<file path="src/rtl/uart_pkg.sv">
// Shared UART receive types and default frame constants.
package uart_pkg;

  localparam int UART_OVERSAMPLE = 16;
  localparam int UART_DATA_BITS  = 8;

  typedef enum logic [2:0] {
    IDLE   = 3'd0,
    START  = 3'd1,
    DATA   = 3'd2,
    PARITY = 3'd3,
    STOP   = 3'd4
  } uart_rx_state_t;

endpackage

</file>
<file path="src/rtl/uart_rx_sync.sv">
// Two-flop synchroniser for the asynchronous serial line; resets to idle (1).
module uart_rx_sync (
  input  logic clk,
  input  logic rst,
  input  logic rx,
  output logic rx_s
);

  logic meta;

  always_ff @(posedge clk or posedge rst) begin
    if (rst) begin
      meta <= 1'b1;
      rx_s <= 1'b1;
    end else begin
      meta <= rx;
      rx_s <= meta;
    end
  end

endmodule

</file>
<file path="src/rtl/uart_rx_ctrl.sv">
// UART receive control FSM: start qualification, mid-bit sampling, stop check.
// Optional parity bit compiled in with `define UART_RX_PARITY_EN.
module uart_rx_ctrl
  import uart_pkg::*;
#(
  parameter int OVERSAMPLE = UART_OVERSAMPLE,
  parameter int DATA_BITS  = UART_DATA_BITS,
  parameter int PARITY_ODD = 0
) (
  input  logic clk,
  input  logic rst,
  input  logic tick,
  input  logic rx,
  output logic sipo_data,
  output logic sipo_shift,
  output logic rx_done,
  output logic frame_err,
  output logic parity_err,
  output logic busy
);

  localparam int TW = $clog2(OVERSAMPLE);
  localparam int BW = $clog2(DATA_BITS + 1);
  localparam logic [TW-1:0] T_MID  = TW'(OVERSAMPLE / 2 - 1);
  localparam logic [TW-1:0] T_END  = TW'(OVERSAMPLE - 1);
  localparam logic [BW-1:0] B_LAST = BW'(DATA_BITS - 1);
  localparam logic          PODD   = (PARITY_ODD != 0);

  logic           rx_s;
  uart_rx_state_t state, state_nxt;
  logic [TW-1:0]  tcnt, tcnt_nxt;
  logic [BW-1:0]  bcnt, bcnt_nxt;
  logic           armed, armed_nxt;
  logic           shift_nxt, done_nxt, start_ok, last;

  uart_rx_sync u_sync (
    .clk  (clk),
    .rst  (rst),
    .rx   (rx),
    .rx_s (rx_s)
  );

  assign last = (tcnt == T_END);

  always_comb begin
    state_nxt = state;
    tcnt_nxt  = tcnt;
    bcnt_nxt  = bcnt;
    armed_nxt = armed;
    shift_nxt = 1'b0;
    done_nxt  = 1'b0;
    start_ok  = 1'b0;
    if (tick) begin
      case (state)
        IDLE: begin
          tcnt_nxt = '0;
          if (rx_s)       armed_nxt = 1'b1;
          else if (armed) state_nxt = START;
        end
        START: begin
          if (tcnt == T_MID) begin
            tcnt_nxt  = '0;
            bcnt_nxt  = '0;
            start_ok  = ~rx_s;
            // line back high at mid start bit: treat as a glitch
            state_nxt = rx_s ? IDLE : DATA;
          end else begin
            tcnt_nxt = tcnt + 1'b1;
          end
        end
        DATA: begin
          if (last) begin
            tcnt_nxt  = '0;
            bcnt_nxt  = bcnt + 1'b1;
            shift_nxt = 1'b1;
            if (bcnt == B_LAST) begin
`ifdef UART_RX_PARITY_EN
              state_nxt = PARITY;
`else
              state_nxt = STOP;
`endif
            end
          end else begin
            tcnt_nxt = tcnt + 1'b1;
          end
        end
`ifdef UART_RX_PARITY_EN
        PARITY: begin
          if (last) begin
            tcnt_nxt  = '0;
            state_nxt = STOP;
          end else begin
            tcnt_nxt = tcnt + 1'b1;
          end
        end
`endif
        STOP: begin
          if (last) begin
            tcnt_nxt  = '0;
            done_nxt  = 1'b1;
            // a low stop bit disarms until the line is seen idle again
            if (!rx_s) armed_nxt = 1'b0;
            state_nxt = IDLE;
          end else begin
            tcnt_nxt = tcnt + 1'b1;
          end
        end
        default: begin
          tcnt_nxt  = '0;
          state_nxt = IDLE;
        end
      endcase
    end
  end

`ifdef UART_RX_PARITY_EN
  logic par_acc, par_bad;

  always_ff @(posedge clk or posedge rst) begin
    if (rst) begin
      par_acc <= 1'b0;
      par_bad <= 1'b0;
    end else begin
      if (start_ok)       par_acc <= 1'b0;
      else if (shift_nxt) par_acc <= par_acc ^ rx_s;
      if (tick && state == PARITY && last)
        par_bad <= par_acc ^ rx_s ^ PODD;
    end
  end
`endif

  always_ff @(posedge clk or posedge rst) begin
    if (rst) begin
      state      <= IDLE;
      tcnt       <= '0;
      bcnt       <= '0;
      armed      <= 1'b1;
      sipo_data  <= 1'b0;
      sipo_shift <= 1'b0;
      rx_done    <= 1'b0;
      frame_err  <= 1'b0;
      parity_err <= 1'b0;
      busy       <= 1'b0;
    end else begin
      state      <= state_nxt;
      tcnt       <= tcnt_nxt;
      bcnt       <= bcnt_nxt;
      armed      <= armed_nxt;
      sipo_shift <= shift_nxt;
      rx_done    <= done_nxt;
      busy       <= (state_nxt != IDLE);
      if (shift_nxt) sipo_data <= rx_s;
      if (done_nxt) begin
        frame_err <= ~rx_s;
`ifdef UART_RX_PARITY_EN
        parity_err <= par_bad;
`endif
      end
`ifndef UART_RX_PARITY_EN
      parity_err <= 1'b0 & PODD;
`endif
    end
  end

endmodule

</file>
<file path="config.mk">
export PLATFORM = asap7
export DESIGN_NAME = uart_rx_ctrl
export DESIGN_NICKNAME = d
export VERILOG_FILES = /design/src/rtl/uart_pkg.sv /design/src/rtl/uart_rx_sync.sv /design/src/rtl/uart_rx_ctrl.sv
export SDC_FILE = /design/constraint.sdc
export NUM_CORES = 1
export LEC_CHECK = 0
export ABC_AREA = 1
export BUFFER_PORTS_ARGS = -buffer_cell BUFx2_ASAP7_75t_R
export CORE_UTILIZATION = 45
export CORNER = BC
export DETAILED_ROUTE_END_ITERATION = 7
export HOLD_SLACK_MARGIN = 6.0
export PLACE_DENSITY = 0.69
export SYNTH_ARGS = -nofsm -noshare
export SYNTH_HDL_FRONTEND = slang
export SYNTH_HIERARCHICAL = 1
export SYNTH_MINIMUM_KEEP_SIZE = 0
export SYNTH_SLANG_ARGS = --single-unit
</file>
<file path="constraint.sdc">
# times in ps, capacitances in fF
create_clock -name clk -period 210 [get_ports clk]
set_input_delay 31.5 -clock clk [delete_from_list [all_inputs] [get_ports clk]]
set_output_delay 31.5 -clock clk [all_outputs]
set_load 1 [all_outputs]
</file>
==> results of run 1 <==
-- worst max-delay path, cell delays in order (launching register included) --
cell	delay, ps
DFFASRHQNx1	72
NAND2x2	22
NOR2x2	14
OAI21x1	15
NAND2x1	15
NOR2x2	15
NAND2x1	12
NAND2x2	10
-- final cells by class --
cell class | instances | area share
clock buffers | 4 | 0.0140
inverters | 23 | 0.0587
multi-input cells | 81 | 0.426
flip-flops and latches | 19 | 0.345
well taps | 46 | 0.0642
tie cells | 20 | 0.0419
repair buffers | 14 | 0.0503
-- cell usage in the layout, fill, tap and decap left out, types with 3 or more instances in the layout --
master / instances
AND2x2: 4
AO21x1: 3
AOI21x1: 10
BUFx2: 16
DFFASRHQNx1: 19
INVx1: 15
INVx3: 5
NAND2x1: 12
NAND2x2: 5
NOR2x1: 19
NOR2x2: 4
OAI21x1: 9
TIEHIx1: 19
-- cells in the mapped netlist (all sizes together) (3+ instances only) --
master / number / share of area
INV: 23 / 0.068
NOR2: 23 / 0.13
OAI21: 9 / 0.059
BUF: 4 / 0.027
AND2: 4 / 0.020
NAND2: 17 / 0.099
AO21: 4 / 0.020
AND3: 3 / 0.028
DFFASRHQN: 19 / 0.40
AOI21: 10 / 0.065
-- worst min path at each step --
stage | from | to | slack [ps] | cells past startpoint
after CTS | rst | u_sync/meta | 15 | 4
final | rst | u_sync/meta | 15 | 4
after global placement | rst | u_sync/meta | 30 | 2
after global routing | rst | u_sync/meta | 14 | 4
after floorplan | rst | u_sync/meta | 13 | 1
after detailed placement | rst | u_sync/meta | 31 | 2
-- where the power goes --
part           switching, mW  total (mW)  internal [mW]
Combinational         0.0694       0.115         0.0459
Sequential            0.0270       0.152          0.125
Clock                 0.0422      0.0677         0.0255
-- cells by family after synthesis --
family | count (synthesis)
simple gates | 51
compound gates | 27
buf+inv | 27
flops | 19
xor+xnor | 3
other cells | 3
-- per-layer routing --
metal,up-vias,GRT usage,routed length (µm)
M7,-,0,0
M6,0,0,0
M5,0,0.0154,6
M4,7,0.0195,16
M3,31,0.117,147
M2,614,0.109,103
M1,439,-,-
-- stage by stage --
stage               worst slack (ps)  instances   util
finish                          19.1        207  0.537
detailed placement              24.1        199  0.522
floorplan                       36.5        147      -
CTS                             19.0        207  0.537
global placement                26.7        199  0.522
global route                    13.5        207  0.537
-- repair_timing --
item,4_1_cts,5_1_grt
hold buffers,4,0
endpoints found under the hold margin,4,0
setup buffers,0,0
==> summary.txt, run 1 <==
Critical path
  • R2R cell count: 7
  • Reg2reg end: bcnt[3]
  • Worst Setup End Kind: flop
  • Crit Path Category: reg2reg
  • Critical path arrival: between 200 and 250 ps
  • R2R Path Start: state[1]
  • CP required: around 230 ps
  • Peak fanout along the critical path: 5
  • Critical path endpoint: bcnt[3]
  • Reg2reg setup slack: between 15 and 20 ps
  • Crit path launch: state[1]
  • Startpoint Class: flop

GRT
  • First-pass GRT wire length: between 400 and 500 µm
  • GRT Util Overall: 0.0538
  • Total global routing overflow: 0
  • Vias in the first global route: 1073
  • Largest net degree at the start of global routing: 17

STA
  • Worst-Margin Slew: just over 70 ps
  • Final Hold Fails: 0
  • Hold WS: roughly 15 ps
  • Fmax: around 5.2 GHz
  • Final Skew: approximately 2.8 ps
  • Setup TNS: 0 ps
  • Pins Over Slew Limit: 0
  • Final worst-path cycle share: 0.909
  • Relative slew slack: 0.776
  • Setup violators final: 0
  • Post-layout min period: approximately 190 ps
  • Unrepaired setup endpoints after global routing: no

Routing
  • DRC: 0
  • Post-DRT Antenna Nets: 0
  • DR iter-0 viols: 20
  • Pre-antenna DRT Iters: 2
  • Routed wire length: 273 µm
  • Vias/cell: around 5.3
  • WL per Instance: 1.32 µm
  • Via count: ~1100

Synthesis
  • Mapped Cells: 130
  • Compound-cell area share of the yosys netlist: 0.168
  • Adder-cell share of the synthesized area: 0
  • Simple-gate share of the synthesized area: 0.301
  • Yosys warns: 33
  • Register area share after synthesis: 0.402
  • Mean Syn Cell Area: roughly 0.14 µm²
  • Synthesized cell area: approximately 18 µm²
  • Yosys reg bits: 19
  • Ys flop type: DFFASRHQNx1
  • Largest family of logic cells by synthesized area: simple AND/OR/NAND/NOR gates
  • Post-synthesis xor/xnor area fraction: 0.0268
  • Synth async-reset ratio: 1.00
  • Distinct cells, synth: 27

Cells and area
  • Area Growth Syn to Fin: 16.4%
  • # diodes: 0
  • Reg area: approximately 7.2 µm²
  • Final nets: between 150 and 200
  • Layout cell share with drive strength beyond 1: 0.304
  • Filler cells: 204
  • Final instance area: approximately 21 µm²
  • Multi-input logic area: 8.89 µm²
  • Top flop regs: bcnt (4), tcnt (4), state (3)

Placement
  • Area after DPL: around 20 µm²
  • Post-DP HPWL: 216 µm
  • GPL Wtd Cong: between 0.5 and 0.6
  • IO Port Bufs: 8

Die
  • DIE WIDTH: between 8 and 9 µm
  • Core area: 38.9 µm²
  • Starting Density: 0.461
  • Core Rows: 23
  • I/O pins: 10
  • Full die area: 69.1 µm²
  • Die Y: between 8 and 9 µm

Run status
  • Status: complete, no violations

Clock tree
  • Worst skew pair latency: approximately 34 ps
  • CTS max path bufs: 2
  • Post-cts resize count: 0
  • Clock sinks: 19
  • CTS buffer count: 3
  • Root Driver: BUFx2
  • Reg clk slew, reported paths: between 20 and 25 ps
  • H-tree depth: 1
  • CTS tree: built

Hold path
  • Worst hold-check path type: in2async

Power
  • Pwr dens: 16000 nW/µm²
  • PnR Total Power: between 300 and 400 µW
  • Peak VDD IR: around 3.2 mV
  • Leakage: slightly below 10 nW

Job
  • MaxCap Viol Count: 0
No activity file was read; power rests on OpenSTA's default activity.
==> run 2: changes to the inputs <==
- PLACE_DENSITY: 0.69 -> 0.66
==> run 2 against run 1 <==
  * First-iteration DRC count is 5.0% lower
  * Routed wire length down 1.5%
  * Global-route usage is essentially flat
  * Power is 8.0% higher
  * Design area up 0.77%
  * Sequential share of layout area down 0.26 points
==> summary.txt, run 2 (same netlist as run 1, synthesis figures left out) <==
STA
  • Final worst-path cycle share: 0.894 (-0.0148)
  • Relative slew slack: 0.776 (about the same)
  • Setup TNS: 0 ps (unchanged)
  • Worst-Margin Slew: 71.6 ps (-0.00790 ps)
  • Unrepaired setup endpoints after global routing: no
  • Hold WS: 14.4 ps (-0.373 ps)
  • Final Skew: 3.19 ps (+0.422 ps)
  • Pins Over Slew Limit: 0 (unchanged)
  • Final Hold Fails: 0 (unchanged)
  • Post-layout min period: 188 ps (-3.11 ps)
  • Fmax: 5.33 GHz (+1.7%)
  • Setup violators final: 0 (unchanged)

Cells and area
  • Most frequent cells in the layout: 19 x NOR2x1, 19 x DFFASRHQNx1, 19 x TIEHIx1, 15 x INVx1, 15 x BUFx2
  • Layout cell share with drive strength beyond 1: 0.304 (unchanged)
  • Final instance area: 21.0 µm² (+0.77%)
  • Final nets: 166 (unchanged)
  • Area Growth Syn to Fin: 17.3%
  • Multi-input logic area: 8.89 µm² (unchanged)
  • # diodes: 0 (unchanged)
  • Reg area: 7.20 µm² (unchanged)
  • Filler cells: 196 (-3.9%)
  • Top flop regs: bcnt (4), tcnt (4), state (3)

Run status
  • Status: complete, no violations

Die
  • I/O pins: 10 (unchanged)
  • Core area: 38.9 µm² (unchanged)
  • Full die area: 69.1 µm² (unchanged)
  • Die Y: 8.31 µm (unchanged)
  • Starting Density: 0.461 (unchanged)
  • DIE WIDTH: 8.31 µm (unchanged)
  • Core Rows: 23 (unchanged)

Clock tree
  • Post-CTS Setup Inserts: 0 (unchanged)
  • Reg clk slew, reported paths: 26 ps (about the same)
  • CTS buffer count: 3 (unchanged)
  • CTS tree: built
  • # hold bufs at CTS: 4 (unchanged)
  • H-tree depth: 1 (unchanged)
  • Root Driver: BUFx2
  • Clock sinks: 19 (unchanged)
  • CTS max path bufs: 2 (unchanged)
  • Worst skew pair latency: 34 ps (about the same)
  • Post-cts resize count: 0 (unchanged)

Placement
  • Area after DPL: 20.3 µm² (unchanged)
  • IO Port Bufs: 8 (unchanged)
  • Post-DP HPWL: 219 µm (+1.2%)
  • GPL Wtd Cong: 0.479 (-4.8%)

GRT
  • First-pass GRT wire length: 471 µm (+0.86%)
  • Total global routing overflow: 0 (unchanged)
  • Vias in the first global route: 1078 (+0.47%)
  • GRT Util Overall: 0.0538 (-0.0000554)
  • Largest net degree at the start of global routing: 17 (unchanged)

Critical path
  • Startpoint Class: flop
  • CP max stage delay: 72 ps (about the same)
  • Slowest library cell on the worst path: DFFASRHQNx1
  • Peak fanout along the critical path: 5 (unchanged)
  • Critical path arrival: 210 ps (-2 ps)
  • CP required: 232 ps (about the same)
  • Worst Setup End Kind: flop
  • Cells along the critical path: NAND2x2 -> NOR2x2 -> OAI21x1 -> NAND2x1 -> NOR2x2 -> NAND2x1 -> NAND2x2
  • Crit Path Category: reg2reg

Routing
  • Routed wire length: 269 µm (-1.5%)
  • WL per Instance: 1.30 µm (-1.5%)
  • DR iter-0 viols: 19 (-5.0%)
  • Post-DRT Antenna Nets: 0 (unchanged)
  • DRC: 0 (unchanged)
  • Vias/cell: 5.29 (+0.46%)
  • Via count: 1096 (+0.46%)
  • Pre-antenna DRT Iters: 2 (unchanged)

Power
  • Gate power share: 0.319 (-0.026)
  • Switching share of power: 0.386 (-0.0282)
  • Clock Power Share: 0.264 (+0.062)
  • Register share of total power: 0.418 (-0.035)
  • Peak VDD IR: 5.03 mV (+57%)
  • Cell Int Power: 222 µW (+13%)
  • Switch Pwr: 140 µW (+0.68%)
  • Leakage: 9.95 nW (+1.9%)
  • PnR Total Power: 362 µW (+8.0%)
  • Pwr dens: 17200 nW/µm² (+7.2%)

Hold path
  • Worst hold-check path type: in2async

Job
  • MaxCap Viol Count: 0 (unchanged)
[run 2: cell count changes in the layout (fill, tap and decap cells not counted)]
cell / previous run / this run
BUFx12: 0 / 1
BUFx2: 16 / 15
[run 2: power groups by stage]
stage | logic [mW] | registers (mW) | clock network, mW
CTS | 0.116 | 0.152 | 0.0965
detailed placement | 0.114 | 0.155 | 0
global placement | 0.112 | 0.154 | 0
floorplan | 0.105 | 0.152 | 0
finish | 0.115 | 0.151 | 0.0954
global route | 0.121 | 0.152 | 0.101
[run 2: cell type report]
cell class                      count  area share
Sequential cell                    19       0.342
Clock buffer                        4      0.0215
Multi-Input combinational cell     81       0.423
Inverter                           23      0.0582
Tap cell                           46      0.0638
Timing Repair Buffer               14      0.0499
Tie cell                           20      0.0416
[run 2: metrics by stage]
| stage | std cells | setup WS, ps | utilization |
|---|---|---|---|
| 3_5_place_dp | 199 | 23.1 | 0.522 |
| 5_1_grt | 207 | 12.8 | 0.541 |
| 6_report | 207 | 22.2 | 0.541 |
| 3_3_place_gp | 199 | 26.7 | 0.522 |
| 4_1_cts | 207 | 20.0 | 0.541 |
| 2_1_floorplan | 147 | 36.5 | - |
[run 2: path summary, 6_finish.rpt]
path	from	end	depth (start not counted)	slack (ps)
max	state[1]	bcnt[2]	7	22
max in group asynchronous	rst	state[0]	5	151
min in group clk	rx	u_sync/meta	3	17
min reg2reg	u_sync/meta	u_sync/rx_s	1	36
max reg2reg	state[1]	bcnt[2]	7	22
min	rst	u_sync/meta	4	14
[run 2: worst max-delay path: cells and delay by family, from the launching register on]
kind	cells	cell delay [ps]
and+or+nand+nor	6	87
AOI/OAI and AO/OA	1	15
DFF	1	72
[run 2: metal layers]
metal  vias up  track usage  routed length [µm]  share of wire
M7           -            0                   0              0
M6           0            0                   0              0
M5           0       0.0141                   7          0.026
M4          10       0.0152                  11          0.041
M3          23        0.113                 140           0.52
M2         624        0.119                 109           0.41
M1         439            -                   -              -
==> run 3: changes to the inputs <==
- CORE_MARGIN: not set -> 2.5
==> run 3 against run 2 <==
  * Sequential power barely moved
  * Combinational power barely moved
  * Largest power group unchanged
  * Non-clock buffer count did not move
  * Clock skew fell by 0.46 ps
  * Critical path depth did not move
  * Critical endpoint unchanged
  * Power fell by 7.6%
  * Fmax fell by 1.1%
  * Sequential cell count did not move
  * Worst setup slack got worse by 2.2 ps
  * Hold slack improved by 0.36 ps
  * Routed wire length rose by 5.6%
==> summary.txt, run 3 (same netlist as run 1, synthesis figures left out) <==
Routing
  • Pre-antenna DRT Iters: 3 (+1)
  • DRC: 0 (unchanged)
  • Vias/cell: 5.45 (+2.9%)
  • Post-DRT Antenna Nets: 0 (unchanged)
  • Wl on M2: 111 µm (+1.8%)
  • DR iter-0 viols: 9 (-10)
  • M3 wire length: 134 µm (-4.3%)
  • WL per Instance: 1.39 µm (+6.6%)
  • Routed wl M4: 30 µm (+170%)
  • Via count: 1117 (+1.9%)
  • Routed wire length: 284 µm (+5.6%)

STA
  • Unrepaired setup endpoints after global routing: no
  • Relative slew slack: 0.772 (-0.00450)
  • Setup violators final: 0 (unchanged)
  • Post-layout min period: 190 ps (+2.18 ps)
  • Worst-Margin Slew: 73.1 ps (+1.44 ps)
  • Final Skew: 2.73 ps (-0.461 ps)
  • Pins Over Slew Limit: 0 (unchanged)
  • Fmax: 5.26 GHz (-1.1%)
  • Setup TNS: 0 ps (unchanged)
  • Final Hold Fails: 0 (unchanged)
  • Final worst-path cycle share: 0.904 (+0.0104)
  • Final worst-path setup slack: 20.1 ps (-2.18 ps)

GRT
  • First-pass GRT wire length: 487 µm (+3.4%)
  • Largest net degree at the start of global routing: 17 (unchanged)
  • Total global routing overflow: 0 (unchanged)
  • Vias in the first global route: 1071 (-0.65%)
  • GRT Util Overall: 0.0297 (-0.0241)

Cells and area
  • Final nets: 166 (unchanged)
  • Filler cells: 186 (-5.1%)
  • # diodes: 0 (unchanged)
  • Area Growth Syn to Fin: 16.1%
  • Reg area: 7.20 µm² (unchanged)
  • Multi-input logic area: 8.89 µm² (unchanged)
  • Most frequent cells in the layout: 19 x NOR2x1, 19 x DFFASRHQNx1, 19 x TIEHIx1, 16 x BUFx2, 15 x INVx1
  • Top flop regs: bcnt (4), tcnt (4), state (3)
  • Layout cell share with drive strength beyond 1: 0.304 (unchanged)

Die
  • I/O pins: 10 (unchanged)
  • Starting Density: 0.482 (+0.0210)
  • Core area: 37.2 µm² (-4.3%)
  • DIE WIDTH: 11.3 µm (+36%)
  • Full die area: 128 µm² (+85%)
  • Core Rows: 22 (-4.3%)
  • Die Y: 11.3 µm (+36%)

Placement
  • IO Port Bufs: 8 (unchanged)
  • Post-DP HPWL: 233 µm (+6.5%)
  • Pre-CTS WS: 25.4 ps (+2.26 ps)
  • GPL Wtd Cong: 0.476 (-0.69%)

Power
  • Leakage: 9.77 nW (-1.9%)
  • PnR Total Power: 334 µW (-7.6%)
  • Peak VDD IR: 3.63 mV (-28%)
  • Pwr dens: 16100 nW/µm² (-6.6%)

Critical path
  • CP required: 231 ps (about the same)
  • Critical path arrival: 211 ps (about the same)
  • Crit Path Category: reg2reg
  • Startpoint Class: flop
  • Worst Setup End Kind: flop
  • Peak fanout along the critical path: 5 (unchanged)

Hold path
  • Worst hold-check path type: in2async

Clock tree
  • Worst skew pair latency: 34 ps (about the same)
  • CTS max path bufs: 2 (unchanged)
  • H-tree depth: 1 (unchanged)
  • Root Driver: BUFx2
  • Clock sinks: 19 (unchanged)
  • CTS tree: built
  • CTS buffer count: 3 (unchanged)
  • Post-cts resize count: 0 (unchanged)
  • Post-CTS Setup Inserts: 0 (unchanged)
  • Reg clk slew, reported paths: 24 ps (about the same)

Run status
  • Status: complete, no violations

Job
  • MaxCap Viol Count: 0 (unchanged)
run 3: cell types whose count changed in the layout (fill, tap and decap cells not counted):
cell / previous run / this run
BUFx2: 15 / 16
BUFx12: 1 / 0
run 3: per-layer routing:
metal	global-route usage	part of all wire	vias to the layer above
M5	0.00946	0.025	0
M2	0.0656	0.39	637
M3	0.0530	0.47	35
M4	0.0176	0.11	6
M7	0	0	-
M6	0	0	0
M1	-	-	439
run 3: through the flow:
stage / hold WS, ps / cell area, µm² / std cells / util
finish: 14.7 / 20.8 / 205 / 0.560
global route: 14.2 / 20.8 / 205 / 0.560
CTS: 14.3 / 20.8 / 205 / 0.560
detailed placement: 31.1 / 20.2 / 197 / 0.544
global placement: 30.6 / 20.2 / 197 / 0.544
floorplan: 12.9 / 18.7 / 147 / -
run 3: final cells by class:
class | instances | share of cell area
Timing Repair Buffer | 14 | 0.0504
Clock buffer | 4 | 0.0140
Tap cell | 44 | 0.0616
Tie cell | 20 | 0.0420
Sequential cell | 19 | 0.346
Inverter | 23 | 0.0588
Multi-Input combinational cell | 81 | 0.427
run 3: worst paths after layout:
path / startpoint / end / slack, ps / cells after the start
hold reg to reg: u_sync/meta / u_sync/rx_s / 35 / 1
setup / recovery: state[1] / bcnt[2] / 20 / 7
hold / removal: rst / u_sync/meta / 15 / 4
min in group clk: rx / u_sync/meta / 18 / 3
max in group asynchronous: rst / state[2] / 151 / 5
setup reg to reg: state[1] / bcnt[2] / 20 / 7
run 3: timing repair:
action                                 in CTS  in global routing
setup endpoints to repair                   0                  0
endpoints found under the hold margin       4                  0
hold buffers                                4                  0
run 3: where the power goes:
part | internal [mW] | switching (mW)
Clock | 0.0255 | 0.0422
Combinational | 0.0459 | 0.0693
Sequential | 0.125 | 0.0267
Total | 0.196 | 0.138
run 3: worst max-delay path: stages, from the launching register on:
cell and delay (ps):
DFFASRHQNx1 73, NAND2x2 22, NOR2x2 13, OAI21x1 15
NAND2x1 15, NOR2x2 15, NAND2x1 12, NAND2x2 10
